The PDK used here is IHP SG13G2 with a modified .lib file: the timing, capacitance and power values were changed, while the .lef, .gds and wire RC files are unchanged. All results below are for the modified .lib, and differ from what the original PDK gives.

$ cat src/rtl/data_mem_access_ctrl.sv
`default_nettype none
// ============================================================================
//  Module   : data_mem_access_ctrl
//  Purpose  : MEM-stage data memory access controller. Converts level-held
//             MemRead/MemWrite into one req/ack transaction on the memory
//             port, stalls the pipeline until it completes, returns load
//             data and flags misaligned, conflicting or timed-out accesses.
//  Revision : 1.0 - initial release
// ============================================================================
module data_mem_access_ctrl #(
   parameter int ADDR_W  = 32,
   parameter int DATA_W  = 32,
   parameter int TIMEOUT = 15     // 1..255 BUSY cycles before abort
) (
   input  logic              clk,
   input  logic              reset,
   input  logic              MemRead,
   input  logic              MemWrite,
   input  logic [ADDR_W-1:0] addr,
   input  logic [DATA_W-1:0] wdata,
   output logic [DATA_W-1:0] rdata,
   output logic              stall,
   output logic              err,
   output logic              mem_req,
   output logic              mem_we,
   output logic [ADDR_W-1:0] mem_addr,
   output logic [DATA_W-1:0] mem_wdata,
   input  logic [DATA_W-1:0] mem_rdata,
   input  logic              mem_ack
);

   localparam logic [1:0] IDLE = 2'd0;
   localparam logic [1:0] BUSY = 2'd1;
   localparam logic [1:0] DONE = 2'd2;

   // Counter value in the last BUSY cycle allowed before the access aborts.
   localparam logic [7:0] CNT_LAST = 8'(TIMEOUT - 1);

   logic [1:0] state;
   logic [7:0] cnt;
   logic       req;
   logic       legal;
   logic       bad;

   assign req   = MemRead | MemWrite;
   assign legal = (MemRead ^ MemWrite) && (addr[1:0] == 2'b00);
   // Anything requested but not legal is either a conflict or misaligned.
   assign bad   = req && !legal;

   // Pipeline hold: from the cycle a legal request is seen until the ack
   // (or abort) cycle; DONE releases the instruction.
   assign stall = !reset && ((state == BUSY) || ((state == IDLE) && legal));

   // Transaction sequencing, memory port registers and load data capture.
   always_ff @(posedge clk or posedge reset) begin
      if (reset) begin
         state     <= IDLE;
         cnt       <= 8'd0;
         rdata     <= '0;
         err       <= 1'b0;
         mem_req   <= 1'b0;
         mem_we    <= 1'b0;
         mem_addr  <= '0;
         mem_wdata <= '0;
      end else begin
         err <= 1'b0;
         case (state)
            IDLE: begin
               if (legal) begin
                  mem_addr  <= addr;
                  mem_wdata <= wdata;
                  mem_we    <= MemWrite;
                  mem_req   <= 1'b1;
                  cnt       <= 8'd0;
                  state     <= BUSY;
               end else if (bad) begin
                  err <= 1'b1;
               end
            end
            BUSY: begin
               // An ack always wins, even on the final allowed cycle.
               if (mem_ack) begin
                  mem_req <= 1'b0;
                  if (!mem_we) begin
                     rdata <= mem_rdata;
                  end
                  state <= DONE;
               end else if (cnt == CNT_LAST) begin
                  mem_req <= 1'b0;
                  err     <= 1'b1;
                  if (!mem_we) begin
                     rdata <= '0;
                  end
                  state <= DONE;
               end else begin
                  cnt <= cnt + 8'd1;
               end
            end
            DONE: begin
               // Requests seen here still belong to the finishing instruction.
               cnt   <= 8'd0;
               state <= IDLE;
            end
            default: begin
               mem_req <= 1'b0;
               cnt     <= 8'd0;
               state   <= IDLE;
            end
         endcase
      end
   end

endmodule
`default_nettype wire

$ cat config.mk
export PLATFORM = ihp-sg13g2
export DESIGN_NAME = data_mem_access_ctrl
export DESIGN_NICKNAME = d
export VERILOG_FILES = /design/src/rtl/data_mem_access_ctrl.sv
export SDC_FILE = /design/constraint.sdc
export NUM_CORES = 1
export LEC_CHECK = 0
export ABC_AREA = 1
export BUFFER_PORTS_ARGS = -buffer_cell sg13g2_buf_2
export CORE_AREA = 20 20 150 153
export CTS_CLUSTER_DIAMETER = 100
export DETAILED_ROUTE_END_ITERATION = 8
export DIE_AREA = 0 0 170 173
export GPL_ROUTABILITY_DRIVEN = 0
export GPL_TIMING_DRIVEN = 1
export LIB_FILES = /design/modified/sg13g2_stdcell_typ_1p20V_25C.lib
export PLACE_DENSITY = 0.91
export SYNTH_ARGS = -nofsm -noshare
export SYNTH_HDL_FRONTEND = slang
export SYNTH_SLANG_ARGS = --single-unit
$ cat constraint.sdc
create_clock -name clk -period 3.25 [get_ports clk]
set_input_delay 0.4875 -clock clk [delete_from_list [all_inputs] [get_ports clk]]
set_output_delay 0.4875 -clock clk [all_outputs]
set_load 0.03 [all_outputs]
$ cat ihp-sg13g2_excerpts/config.mk
# Some lines of ihp-sg13g2/config.mk
# A value set with ?= is a default, which the design's own settings replace.
export DONT_USE_CELLS += \
sg13g2_lgcp_1 \
sg13g2_sighold \
sg13g2_slgcp_1 \
sg13g2_dfrbp_2
export MIN_ROUTING_LAYER    ?= Metal2
export MAX_ROUTING_LAYER    ?= Metal5
$ cat ihp-sg13g2_excerpts/tech.lef
# Some lines of ihp-sg13g2/lef/sg13g2_tech.lef
LAYER Metal2
  TYPE ROUTING ;
  DIRECTION VERTICAL ;
  PITCH 0.48 ;
  WIDTH 0.20 ;
END Metal2
LAYER Metal3
  TYPE ROUTING ;
  DIRECTION HORIZONTAL ;
  PITCH 0.42 ;
  WIDTH 0.20 ;
END Metal3
LAYER Metal4
  TYPE ROUTING ;
  DIRECTION VERTICAL ;
  PITCH 0.48 ;
  WIDTH 0.20 ;
END Metal4
LAYER Metal5
  TYPE ROUTING ;
  DIRECTION HORIZONTAL ;
  PITCH 0.42 ;
  WIDTH 0.20 ;
END Metal5
# Some lines of ihp-sg13g2/lef/sg13g2_stdcell.lef
SITE CoreSite
  CLASS CORE ;
  SIZE 0.48 BY 3.78 ;
END CoreSite
$ cat ihp-sg13g2_excerpts/setRC.tcl
# Some lines of ihp-sg13g2/setRC.tcl
# kohm/um and pF/um, for estimates until the routed wires are extracted.
set_layer_rc -layer Metal2 -resistance 2.53519E-03 -capacitance 1.69121E-04
set_layer_rc -layer Metal3 -resistance 1.54329E-03 -capacitance 1.82832E-04
set_layer_rc -layer Metal4 -resistance 6.31424E-04 -capacitance 1.66454E-04
set_layer_rc -layer Metal5 -resistance 6.84051E-04 -capacitance 8.57431E-05
set_wire_rc -signal -resistance 2.07259E-03 -capacitance 1.73072E-04
set_wire_rc -clock -resistance 2.48603E-03 -capacitance 1.44812E-04
$ cat ihp-sg13g2_excerpts/modified/cells.lib
/* modified .lib (not the original values) */
/* An excerpt, not the whole library; the values are the modified ones that the flow read. It holds,
   for a selection of cell families, the type with the most total area after synthesis of the first
   run. Some cells of the worst setup path after layout of the first run are included. Some of that
   path's arcs have their delay table, with only the index points near the path's slews and loads.
   The other tables are samples, cut to their first index points. Other cells, attributes and tables
   are omitted. */
/* /design/modified/sg13g2_stdcell_typ_1p20V_25C.lib (modified) */
library (sg13g2_stdcell_typ_1p20V_25C) {
  delay_model : table_lookup;
  capacitive_load_unit (1,pf);
  leakage_power_unit : "1pW";
  time_unit : "1ns";
  voltage_unit : "1V";
  nom_voltage : 1.2;
  power_lut_template (POWER_7x7ds1) {
    variable_1 : input_transition_time;
    variable_2 : total_output_net_capacitance;
  }
  lu_table_template (TIMING_DELAY_7x7ds1) {
    variable_1 : input_net_transition;
    variable_2 : total_output_net_capacitance;
  }
  power_lut_template (passive_POWER_7x1ds1) {
    variable_1 : input_transition_time;
  }
  cell (sg13g2_buf_16) {
    area : 45.36;
    cell_leakage_power : 1468.51;
    pin (X) {
      direction : "output";
      function : "A";
      max_capacitance : 4.8;
    }
    pin (A) {
      direction : "input";
      capacitance : 0.0209714;
    }
  }
  cell (sg13g2_buf_2) {
    area : 9.072;
    pin (X) {
      direction : "output";
      function : "A";
      max_capacitance : 0.6;
      timing () {
        related_pin : "A";
        timing_sense : positive_unate;
        timing_type : combinational;
        cell_rise (TIMING_DELAY_7x7ds1) {
          index_1 ("0.0186, 0.0966");
          index_2 ("0.001, 0.0468");
          values ( \
            "0.0616751, 0.138822", \
            "0.102859, 0.181195" \
          );
        }
      }
    }
    pin (A) {
      direction : "input";
      capacitance : 0.00322169;
    }
  }
  cell (sg13g2_dfrbpq_1) {
    area : 48.9888;
    cell_leakage_power : 929.139;
    pin (Q) {
      direction : "output";
      function : "IQ";
      max_capacitance : 0.3;
      timing () {
        related_pin : "CLK";
        timing_sense : non_unate;
        timing_type : rising_edge;
        cell_fall (TIMING_DELAY_7x7ds1) {
          index_1 ("0.0186, 0.0966, 0.174");
          index_2 ("0.001, 0.0234");
          values ( \
            "0.135771, 0.184024", \
            "0.168867, 0.217231", \
            "0.191116, 0.239454" \
          );
        }
      }
    }
    pin (CLK) {
      direction : "input";
      capacitance : 0.00254811;
      internal_power () {
        rise_power (passive_POWER_7x1ds1) {
          index_1 ("0.0186, 0.0966, 0.174");
          values ( \
            "0.0175644, 0.0169502, 0.0169922" \
          );
        }
      }
    }
    pin (D) {
      direction : "input";
      capacitance : 0.00130605;
    }
    pin (RESET_B) {
      direction : "input";
      capacitance : 0.00467973;
    }
    ff (IQ,IQN) {
      clear : "RESET_B'";
      clocked_on : "CLK";
      next_state : "D";
    }
  }
  cell (sg13g2_inv_1) {
    area : 5.4432;
    cell_leakage_power : 83.1642;
    pin (Y) {
      direction : "output";
      function : "!(A)";
      max_capacitance : 0.3;
      timing () {
        related_pin : "A";
        timing_sense : negative_unate;
        timing_type : combinational;
        cell_rise (TIMING_DELAY_7x7ds1) {
          index_1 ("0.0186, 0.0966, 0.174, 0.3294");
          index_2 ("0.001, 0.0234");
          values ( \
            "0.013984, 0.0577299", \
            "0.0270867, 0.0866177", \
            "0.0336323, 0.1095", \
            "0.041786, 0.144899" \
          );
        }
      }
    }
    pin (A) {
      direction : "input";
      capacitance : 0.00278143;
    }
  }
  cell (sg13g2_nand2_1) {
    area : 7.2576;
    cell_leakage_power : 94.2449;
    pin (Y) {
      direction : "output";
      function : "!(A*B)";
      max_capacitance : 0.3;
      internal_power () {
        related_pin : "B";
        rise_power (POWER_7x7ds1) {
          index_1 ("0.0186, 0.0966, 0.174");
          index_2 ("0.001, 0.0234, 0.039");
          values ( \
            "0.00218669, 0.00235208, 0.00232441", \
            "0.00201568, 0.00219948, 0.00220531", \
            "0.0021461, 0.00213035, 0.00217195" \
          );
        }
      }
    }
    pin (A) {
      direction : "input";
      capacitance : 0.00386715;
    }
    pin (B) {
      direction : "input";
      capacitance : 0.00399068;
    }
  }
  cell (sg13g2_nand3_1) {
    area : 9.072;
    pin (Y) {
      direction : "output";
      function : "!(A*B*C)";
      max_capacitance : 0.3;
      timing () {
        related_pin : "B";
        timing_sense : negative_unate;
        timing_type : combinational;
        cell_fall (TIMING_DELAY_7x7ds1) {
          index_1 ("0.0186, 0.0966");
          index_2 ("0.0234, 0.039, 0.0648, 0.108");
          values ( \
            "0.126391, 0.188701, 0.291724, 0.463916", \
            "0.149454, 0.212078, 0.315222, 0.487757" \
          );
        }
      }
    }
    pin (A) {
      direction : "input";
      capacitance : 0.00385889;
    }
    pin (B) {
      direction : "input";
      capacitance : 0.00403272;
    }
    pin (C) {
      direction : "input";
      capacitance : 0.00399209;
    }
  }
  cell (sg13g2_o21ai_1) {
    area : 9.072;
    cell_leakage_power : 164.632;
    pin (Y) {
      direction : "output";
      function : "!((A1+A2)*B1)";
      max_capacitance : 0.3;
      timing () {
        related_pin : "A2";
        timing_sense : negative_unate;
        timing_type : combinational;
        cell_fall (TIMING_DELAY_7x7ds1) {
          index_1 ("0.0186, 0.0966");
          index_2 ("0.001, 0.0234");
          values ( \
            "0.0440411, 0.149714", \
            "0.0700735, 0.18899" \
          );
        }
      }
      internal_power () {
        related_pin : "B1";
        rise_power (POWER_7x7ds1) {
          index_1 ("0.0186, 0.0966");
          index_2 ("0.001, 0.0234");
          values ( \
            "0.00277909, 0.00362184", \
            "0.00252741, 0.00323452" \
          );
        }
      }
    }
    pin (A1) {
      direction : "input";
      capacitance : 0.00441673;
    }
    pin (A2) {
      direction : "input";
      capacitance : 0.00437619;
    }
    pin (B1) {
      direction : "input";
      capacitance : 0.00420462;
    }
  }
}
# results with the modified .lib
Word-level counts from Yosys, hierarchy flattened:

Cells that the tools add are included.
W data, S select, Z words.

* register bits: 109
* bits of input ports: 101
* output and inout bits: 100

* mux-type cells: 21
* equal/unequal tests: 9
* reductions and logical operators: 15
* bitwise logic cells: 3
* $add $sub $neg: 1

Operators with widths (number)
* $mux W32: 4
* $mux W8: 3
* $pmux W8 S2: 1
* $ne A2 B2 Y1 const B: 5
* $add A8 B1 Y8 const B: 1
* $eq A8 B4 Y1 const B: 1
* $mux W1: 7
* $mux W2: 3
* $reduce_and A3 Y1: 2
* $logic_and A1 B1 Y1: 4
* $logic_not A2 Y1: 2
* $pmux W2 S2: 1
* $reduce_and A2 Y1: 2
* $reduce_and A4 Y1: 1
* $ne A3 B2 Y1 const B: 1
* $pmux W1 S3: 1
* $eq A2 B1 Y1 const B: 1
* $eq A2 B2 Y1 const B: 1
* $logic_not A1 Y1: 2
* $pmux W1 S2: 1
* $reduce_bool A2 Y1: 1
* $logic_or A1 B1 Y1: 1
* $not A1 Y1: 1
* $or A1 B1 Y1: 1
* $xor A1 B1 Y1: 1

Depth between registers and ports, before layout:

Gate-level depths: netlist of the first run.

* depth after elaboration: 7
* depth in mapped cells: 13
* depth with buffers taken out: 12

Least setup slack after synthesis of the first run:

No wires, ideal clock.

* path type: input port to output port
* start point: input port reset
* end point: output port stall
* buffers on the path: 0
* path slack: 1010 ps
* cell stages on the path: 3
* arrival: 1753 ps
* required time: 2762 ps
* cell sequence: inv_1 o21ai_1 inv_1

* longest elaborated chain between the ends: 2

RTL lines
* start, declared: line 16 `input logic reset,`
* $logic_not A1 Y1 (no source line)
* $logic_and A1 B1 Y1: line 52 `assign stall = !reset && ((state == BUSY) || ((state == IDLE) && legal));`
* end, declared: line 22 `output logic stall,`

Every way passes these cells.

Worst setup path after layout of the first run:

* start point: register state[0]
* end point: output port stall

* longest elaborated chain between the ends: 4
* elaborated cells between the ends (all ways): 5
* classes of those cells: 1 x eq/ne; 4 x reduce/logical

RTL lines
* start, declared: line 39 `logic [1:0] state;`
* start signal, assigned: line 57 `state <= IDLE;`
* start signal, assigned: line 75 `state <= BUSY;`
* start signal, assigned: line 87 `state <= DONE;`
* $logic_not A2 Y1: line 52
* $logic_and A1 B1 Y1: line 52
* $logic_or A1 B1 Y1 (*): line 52
* $logic_and A1 B1 Y1 (*): line 52

Every way passes the cells marked *; elsewhere a longest branch is shown, timed or not.

The excerpt's cells in the synthesized netlist of the first run:

Instances and area
* dfrbpq_1: number 109, area 5339.8 um^2
* nand2_1: number 165, area 1197.5 um^2
* o21ai_1: number 66, area 598.8 um^2
* inv_1: number 90, area 489.9 um^2
* buf_16: number 7, area 317.5 um^2
* nand3_1: number 11, area 99.8 um^2
* buf_2: number 2, area 18.1 um^2
* other types (8): number 75, area 845.5 um^2
* all cells: number 525, area 8906.9 um^2

Worst setup path after layout of the first run, arc by arc:

Extracted parasitics: loads include the wires, and delays are computed at the effective capacitance, not at the whole load.

* path type: flip-flop to output port
* clock arrival at the launching flip-flop: 0.4128 ns

Arc by arc
* dfrbpq_1: arc CLK to Q, transitions rise to fall, wire delay to the input 0.0000 ns, slew at the input 0.0442 ns, load capacitance 0.0157 pF, cell delay 0.1784 ns
* nand2b_1: arc A_N to Y, transitions fall to fall, wire delay to the input 0.0001 ns, slew at the input 0.0495 ns, load capacitance 0.0036 pF, cell delay 0.0582 ns
* inv_1: arc A to Y, transitions fall to rise, wire delay to the input 0.0000 ns, slew at the input 0.0245 ns, load capacitance 0.0172 pF, cell delay 0.0475 ns
* nand3_1: arc B to Y, transitions rise to fall, wire delay to the input 0.0002 ns, slew at the input 0.0519 ns, load capacitance 0.0501 pF, cell delay 0.2418 ns
* inv_1: arc A to Y, transitions fall to rise, wire delay to the input 0.0014 ns, slew at the input 0.2828 ns, load capacitance 0.0115 pF, cell delay 0.0839 ns
* o21ai_1: arc A2 to Y, transitions rise to fall, wire delay to the input 0.0001 ns, slew at the input 0.0690 ns, load capacitance 0.0035 pF, cell delay 0.0737 ns
* inv_1: arc A to Y, transitions fall to rise, wire delay to the input 0.0000 ns, slew at the input 0.0670 ns, load capacitance 0.0038 pF, cell delay 0.0289 ns
* buf_2: arc A to X, transitions rise to rise, wire delay to the input 0.0000 ns, slew at the input 0.0222 ns, load capacitance 0.0389 pF, cell delay 0.1266 ns

* arrival: 1.2549 ns
* required time: 2.7625 ns
* path slack: 1.5076 ns

# results with the modified .lib
==> impl_metrics.csv, run 1 <==
group,metric,value,unit
status,status,"finished, violations left",
status,violations,"fanout limit",
synth,avgSynthCellArea,16.97,sq um
layout,design.final.nets,873,
worst_setup_path,crit_path_max_fanout,8,
global_route,antenna_found_initial,0,
timing,period_needed,1742,ps
synth,ys_ff_latch,109,
clocking,hold_buffers,0,
timing,worst_pin_slew,282.8,ps
worst_setup_path,cp_common_cell,"inv_1",
clocking,cts_buffers,17,
clocking,ctsHtreeMaxLevel,4,
worst_setup_path,cp_cell_sequence,"nand2b_1 -> inv_1 -> nand3_1 -> inv_1 -> o21ai_1 -> inv_1 -> buf_2",
worst_setup_path,critPathRequiredTime,2760,ps
clocking,postCtsSetupBuffers,0,
floorplan,die_w,170,microns
clocking,cts_buffer_depth,2,
power_and_ir_drop,finalPower,0.005856,W
floorplan,core_area,16660,sq um
detailed_routing,drc,0,
synth,syn_nets,626,
timing,tns,0,ps
timing,setup_viol,0,
clocking,cts_root_buffer,"buf_4",
worst_setup_path,crit_type,"register to primary output",
layout,final_util,65.68,%
detailed_routing,drt-metal2-wl,10550,microns
floorplan,die_area,29410,sq um
timing,drv_fanout,1,
floorplan,die_h,173,microns
synth,synth_area_leaders,"dfrbpq_1 60%, nand2_1 13%, o21ai_1 6.7%",
place,port_buffers,200,
floorplan,nWellTaps,0,
floorplan,start_util,53.47,%
layout,layout_commonest_cell,"buf_2",
global_route,grt-ovfl-total,0,
layout,mostFrequentLayoutCells,"200 x buf_2, 165 x nand2_1, 109 x dfrbpq_1",
timing,slew_headroom,88.72,%
power_and_ir_drop,p_leak,524.8,nW
detailed_routing,route.vias.total,4273,
detailed_routing,wirelength,20380,microns
synth,syn_inst,525,
clocking,clock-sinks,109,
synth,yosysWarnings,1,
synth,syn_area,8907,sq um
layout,nFillCells,781,
power_and_ir_drop,power.density,535.3,nW/um^2
timing,hold_viol,0,
layout,area_growth,22.82,%
worst_setup_path,worstSetupStartpointType,"register",
timing,fin_skew,6.457,ps
timing,fin_ws,1508,ps
worst_setup_path,worst_setup_path_end_kind,"primary output",
clocking,post_cts_resized,0,
detailed_routing,firstDrtPassIters,5,
timing,finalCritPeriodShare,53.61,%
layout,drive_gt1_share,29.11,%
worst_setup_path,worst_ep_arrival_time,1250,ps
detailed_routing,drtIter0Drc,183,
clocking,cts_tree,"built",
power_and_ir_drop,vdd_ir_drop_max,11170,uV
timing,rsz0062_at_grt,"false",
min_path,hp-class,"register to register",
synth,synth_seq_area_share,59.95,%
synth,synth_top_area_cell,"dfrbpq_1",
timing,max_freq,0.5739,GHz
synth,synth_cell_type_count,15,
worst_setup_path,cp_slowest_cell,"nand3_1",
detailed_routing,route.metal4.wl,409,microns
detailed_routing,route.metal3.wl,9416,microns
global_route,grt_pass1_wl,30920,microns
global_route,grt_use_total,9.326,%
floorplan,row_count,34,
global_route,grt_pass1_vias,4377,
run,drv_cap,0,
floorplan,io-pin-count,201,
detailed_routing,wl_per_cell,26.36,microns
place,dp_hpwl,16970,microns
detailed_routing,avgViaCountPerCell,5.528,
worst_setup_path,crit_path_max_incr_delay,240,ps
place,dpl_worst_slack,1302,ps
clocking,clk_latency,410,ps
global_route,grt_start_max_net_pins,17,
detailed_routing,drtAntennaViolNets,0,
layout,diodes,0,
synth,synth.top_cell.area_share,59.95,%
timing,final-max-slew-violation-count,0,
clocking,path_clk_slew,40,ps
==> through the flow <==
stage	hold WS, ps	cell area [sq um]	std cells
final	225.0	10940	773
after global routing	189.3	10940	773
after CTS	216.1	10940	773
after detailed placement	215.8	10530	753
after global placement	216.4	10530	753
after floorplan	218.7	8907	525
==> synth_stat cells <==
library cell	instances
nand2_1	165
dfrbpq_1	109
inv_1	90
o21ai_1	66
nand4_1	34
nand2b_1	13
buf_1	11
nand3_1	11
buf_16	7
buf_8	7
nand2_2	5
buf_2	2
buf_4	2
inv_2	2
nand2b_2	1
==> registers in the layout, indices dropped and copies added (netlist names) <==
register,count
err,1
mem_addr,32
mem_wdata,32
cnt,8
state,2
mem_we,1
mem_req,1
rdata,32
==> worst max-delay path: cells and delay by family (launching register included) <==
family | cells | cell delay, ps
buffers and inverters | 4 | 290
flip-flops | 1 | 180
AND/OR/NAND/NOR | 2 | 300
AO/OA/AOI/OAI | 1 | 70
==> metal layers <==
layer | track usage (%) | part of all wire, %
Metal2 | 23.17 | 52
Metal3 | 14.98 | 46
Metal4 | 0 | 2.0
Metal5 | 0 | 0
==> final timing paths <==
path	start	end	slack, ps	cells after the start
max	state[0]	stall	1510	7
min	mem_addr[1]	mem_addr[1]	230	2
max reg2reg	state[0]	mem_addr[20]	1690	8
min reg2reg	mem_addr[1]	mem_addr[1]	230	2
max in group asynchronous	reset	rdata[10]	1810	6
min in group asynchronous	reset	mem_wdata[22]	340	2
==> area by class of cell <==
class / instances / area, sq um / share of cell area [%]
sequential: 109 / 5340 / 48.81
multi-input combinational: 295 / 2453 / 22.42
timing repair buffer: 257 / 2228 / 20.37
inverter: 92 / 504.4 / 4.611
clock buffer: 20 / 413.7 / 3.782
==> cell families after synthesis <==
| logic type | count (synthesis) | share of synthesized area (%) |
|---|---|---|
| AOI/OAI and AO/OA | 66 | 6.722 |
| buffers and inverters | 121 | 12.51 |
| DFF | 109 | 59.95 |
| and+or+nand+nor | 229 | 20.82 |
==> where the power goes <==
part	total, W	switching [W]	internal, W
clock	0.000755	0.000314	0.000441
combinational	0.00119	0.000766	0.000424
sequential	0.00391	0.000171	0.00374
(Power assumes the default switching activity.)
==> run 2: changes to the inputs <==
==> config.mk (replaced) <==
export PLATFORM = ihp-sg13g2
export DESIGN_NAME = data_mem_access_ctrl
export DESIGN_NICKNAME = d
export VERILOG_FILES = /design/src/rtl/data_mem_access_ctrl.sv
export SDC_FILE = /design/constraint.sdc
export NUM_CORES = 1
export LEC_CHECK = 0
export ABC_AREA = 0
export BUFFER_PORTS_ARGS = -buffer_cell sg13g2_buf_2
export CORE_AREA = 20 20 156 159
export CTS_CLUSTER_DIAMETER = 100
export DETAILED_ROUTE_END_ITERATION = 8
export DIE_AREA = 0 0 176 179
export GPL_ROUTABILITY_DRIVEN = 0
export GPL_TIMING_DRIVEN = 1
export LIB_FILES = /design/modified/sg13g2_stdcell_typ_1p20V_25C.lib
export PLACE_DENSITY = 0.82
export SYNTH_ARGS = -nofsm -noshare
export SYNTH_HDL_FRONTEND = slang
export SYNTH_SLANG_ARGS = --single-unit
==> constraint.sdc (replaced) <==
create_clock -name clk -period 1.44 [get_ports clk]
set_input_delay 0.216 -clock clk [delete_from_list [all_inputs] [get_ports clk]]
set_output_delay 0.216 -clock clk [all_outputs]
set_load 0.03 [all_outputs]
# results with the modified .lib
==> run 2 against run 1 <==
Effect of this change:
- hold slack got worse by 200 ps
- synthesized cell count is 39% lower
- final cell count shrank 17%
- final area up 6.4%
- wire length fell by 1.7%
- area after synthesis fell by 10%
- first-iteration DRC count down 20%
- critical endpoint unchanged
- critical path depth down 3
- global-route usage fell by 1.7 points
- count of clock-buffer cells in the layout unchanged
- core utilization shrank 2.7 points
- the run still ends with fanout limit unresolved
- sequential power up 130%
==> impl_metrics.csv, run 2 <==
group,metric,value,unit
status,status,"finished, violations left",
status,violations,"fanout limit",
floorplan,die_w,176,microns
worst_setup_path,critPathRequiredTime,1220,ps
detailed_routing,drc,0,
timing,fin_ws,117.5,ps
power_and_ir_drop,p_leak,652.7,nW
timing,fin_skew,6.571,ps
power_and_ir_drop,vdd_ir_drop_max,12720,uV
synth,syn_nets,420,
global_route,grt_pass1_vias,3607,
worst_setup_path,worst_ep_arrival_time,1110,ps
layout,design.final.nets,743,
timing,tns,0,ps
timing,hold_viol,0,
synth,ys_top_cells_by_count,"109 x dfrbpq_1, 63 x mux2_1, 36 x and2_1",
place,placed_area,9974,sq um
synth,syn_inst,319,
clocking,cts_tree,"built",
timing,period_needed,1323,ps
layout,area_growth,45.70,%
detailed_routing,route.vias.total,3636,
worst_setup_path,worst_setup_path_end_kind,"primary output",
worst_setup_path,reg2reg_to,"rdata[9]",
timing,drv_fanout,1,
synth,ys.flop_type,"dfrbpq_1",
layout,nFillCells,825,
layout,multi_input_area,2422,sq um
worst_setup_path,worstSetupStartpointType,"register",
min_path,hp-class,"primary input to register",
floorplan,die_h,179,microns
clocking,cts_root_buffer,"buf_4",
detailed_routing,route.metal4.wl,380,microns
worst_setup_path,r2r-start,"cnt[3]",
detailed_routing,avgViaCountPerCell,5.655,
worst_setup_path,crit_path_max_fanout,8,
timing,worst_pin_slew,445.3,ps
layout,mostFrequentLayoutCells,"205 x buf_2, 109 x dfrbpq_1, 76 x dlygate4sd3_1",
clocking,cts_buffer_depth,2,
worst_setup_path,crit_type,"register to primary output",
layout,layout_commonest_cell,"buf_2",
place,dp_hpwl,14710,microns
floorplan,row_count,36,
layout,final_area,11640,sq um
layout,drive_gt1_share,36.39,%
timing,rsz0062_at_grt,"false",
global_route,grt_start_max_net_pins,17,
place,dpl_worst_slack,107.5,ps
synth,synth_top_area_cell,"dfrbpq_1",
global_route,antenna_found_initial,0,
detailed_routing,drtIter0Drc,146,
min_path,hold_start,"mem_rdata[3]",
synth,synth_seq_area_share,66.84,%
global_route,grt-ovfl-total,0,
timing,max_freq,0.7561,GHz
clocking,clk_latency,410,ps
synth,synth_cell_type_count,26,
clocking,ctsHtreeMaxLevel,4,
timing,setup_viol,0,
synth,syn_area,7989,sq um
global_route,grt_pass1_wl,26400,microns
min_path,worstHoldPathCells,3,
worst_setup_path,r2r_cells,6,
synth,synth.top_cell.area_share,66.84,%
detailed_routing,drt-metal2-wl,11330,microns
synth,yosysWarnings,1,
synth,yosysMostFrequentCell,"dfrbpq_1",
timing,finalCritPeriodShare,91.84,%
global_route,grt_use_total,7.673,%
detailed_routing,drtAntennaViolNets,0,
floorplan,nWellTaps,0,
timing,slew_headroom,82.24,%
power_and_ir_drop,power.density,1174,nW/um^2
detailed_routing,route.metal3.wl,8325,microns
layout,top_regs,"mem_addr: 32 flops, mem_wdata: 32 flops, rdata: 32 flops",
floorplan,start_util,43.22,%
min_path,hold_path_end,"rdata[3]",
detailed_routing,firstDrtPassIters,4,
run,drv_cap,0,
detailed_routing,wl_per_cell,31.15,microns
layout,ff_latch_area,5340,sq um
detailed_routing,wirelength,20030,microns
clocking,path_clk_slew,40,ps
clocking,cts_buffers,17,
synth,avgSynthCellArea,25.04,sq um
worst_setup_path,reg2reg_setup_slack,130,ps
place,port_buffers,200,
timing,final-max-slew-violation-count,0,
synth,ys_ff_latch,109,
floorplan,io-pin-count,201,
clocking,clock-sinks,109,
floorplan,core_area,18490,sq um
layout,diodes,0,
floorplan,die_area,31500,sq um
synth,synth_area_leaders,"dfrbpq_1 67%, mux2_1 14%, a21o_1 5.1%",
==> run 2: kinds of logic after synthesis <==
kind of cell,Yosys count,synth area share [%]
XOR/XNOR,1,0.1817
AND/OR/NAND/NOR,70,8.040
AO/OA/AOI/OAI,54,7.676
buffers and inverters,22,2.953
flip-flops,109,66.84
multiplexers,63,14.31
==> run 2: where the power goes <==
group	internal, W	switching [W]	total [W]
clock network	0.000993	0.000690	0.00168
logic	0.00139	0.00157	0.00297
registers	0.00862	0.000401	0.00902
total	0.0110	0.00267	0.0137
==> run 2: worst max-delay path by stage <==
stage               startpoint             to  slack [ps]  cells after the start
global placement      MemWrite  mem_wdata[23]         130                      7
global route          state[0]          stall          10                      4
finish                state[0]          stall         120                      4
floorplan              MemRead          stall         200                      6
CTS                   state[0]          stall           7                      4
detailed placement    MemWrite  mem_wdata[16]         110                      7
==> run 2: routing by layer <==
| layer | track usage, % | share of wire [%] |
|---|---|---|
| Metal3 | 12.06 | 42 |
| Metal4 | 0 | 1.9 |
| Metal5 | 0 | 0 |
| Metal2 | 19.59 | 57 |
==> run 2: stage by stage <==
stage | instances | util [%] | power [W] | hold WS (ps)
after CTS | 592 | 58.40 | 0.01360 | 0.06900
after global routing | 643 | 62.97 | 0.01405 | 0.1854
after global placement | 547 | 53.96 | 0.01184 | 235.9
after floorplan | 319 | - | 0.01068 | 250.4
after detailed placement | 547 | 53.96 | 0.01190 | 236.3
final | 643 | 62.97 | 0.01367 | 26.75
==> run 2: repair_timing <==
action,4_1_cts,5_1_grt
endpoints found under the setup margin,0,1
resized for setup,0,3
hold endpoints to repair,25,51
hold buffers,25,51
setup buffers,0,0
==> run 2: final cells by class <==
| cell class | instances | area share [%] |
|---|---|---|
| flip-flops and latches | 109 | 45.88 |
| clock buffers | 20 | 3.554 |
| inverters | 6 | 0.2962 |
| multi-input cells | 188 | 20.81 |
| repair buffers | 320 | 29.46 |
==> run 2: worst max-delay path: stages, from the launching register on <==
cell      delay (ps)
dfrbpq_1         210
nand2b_2         100
buf_2            150
a21oi_1           90
buf_2            150
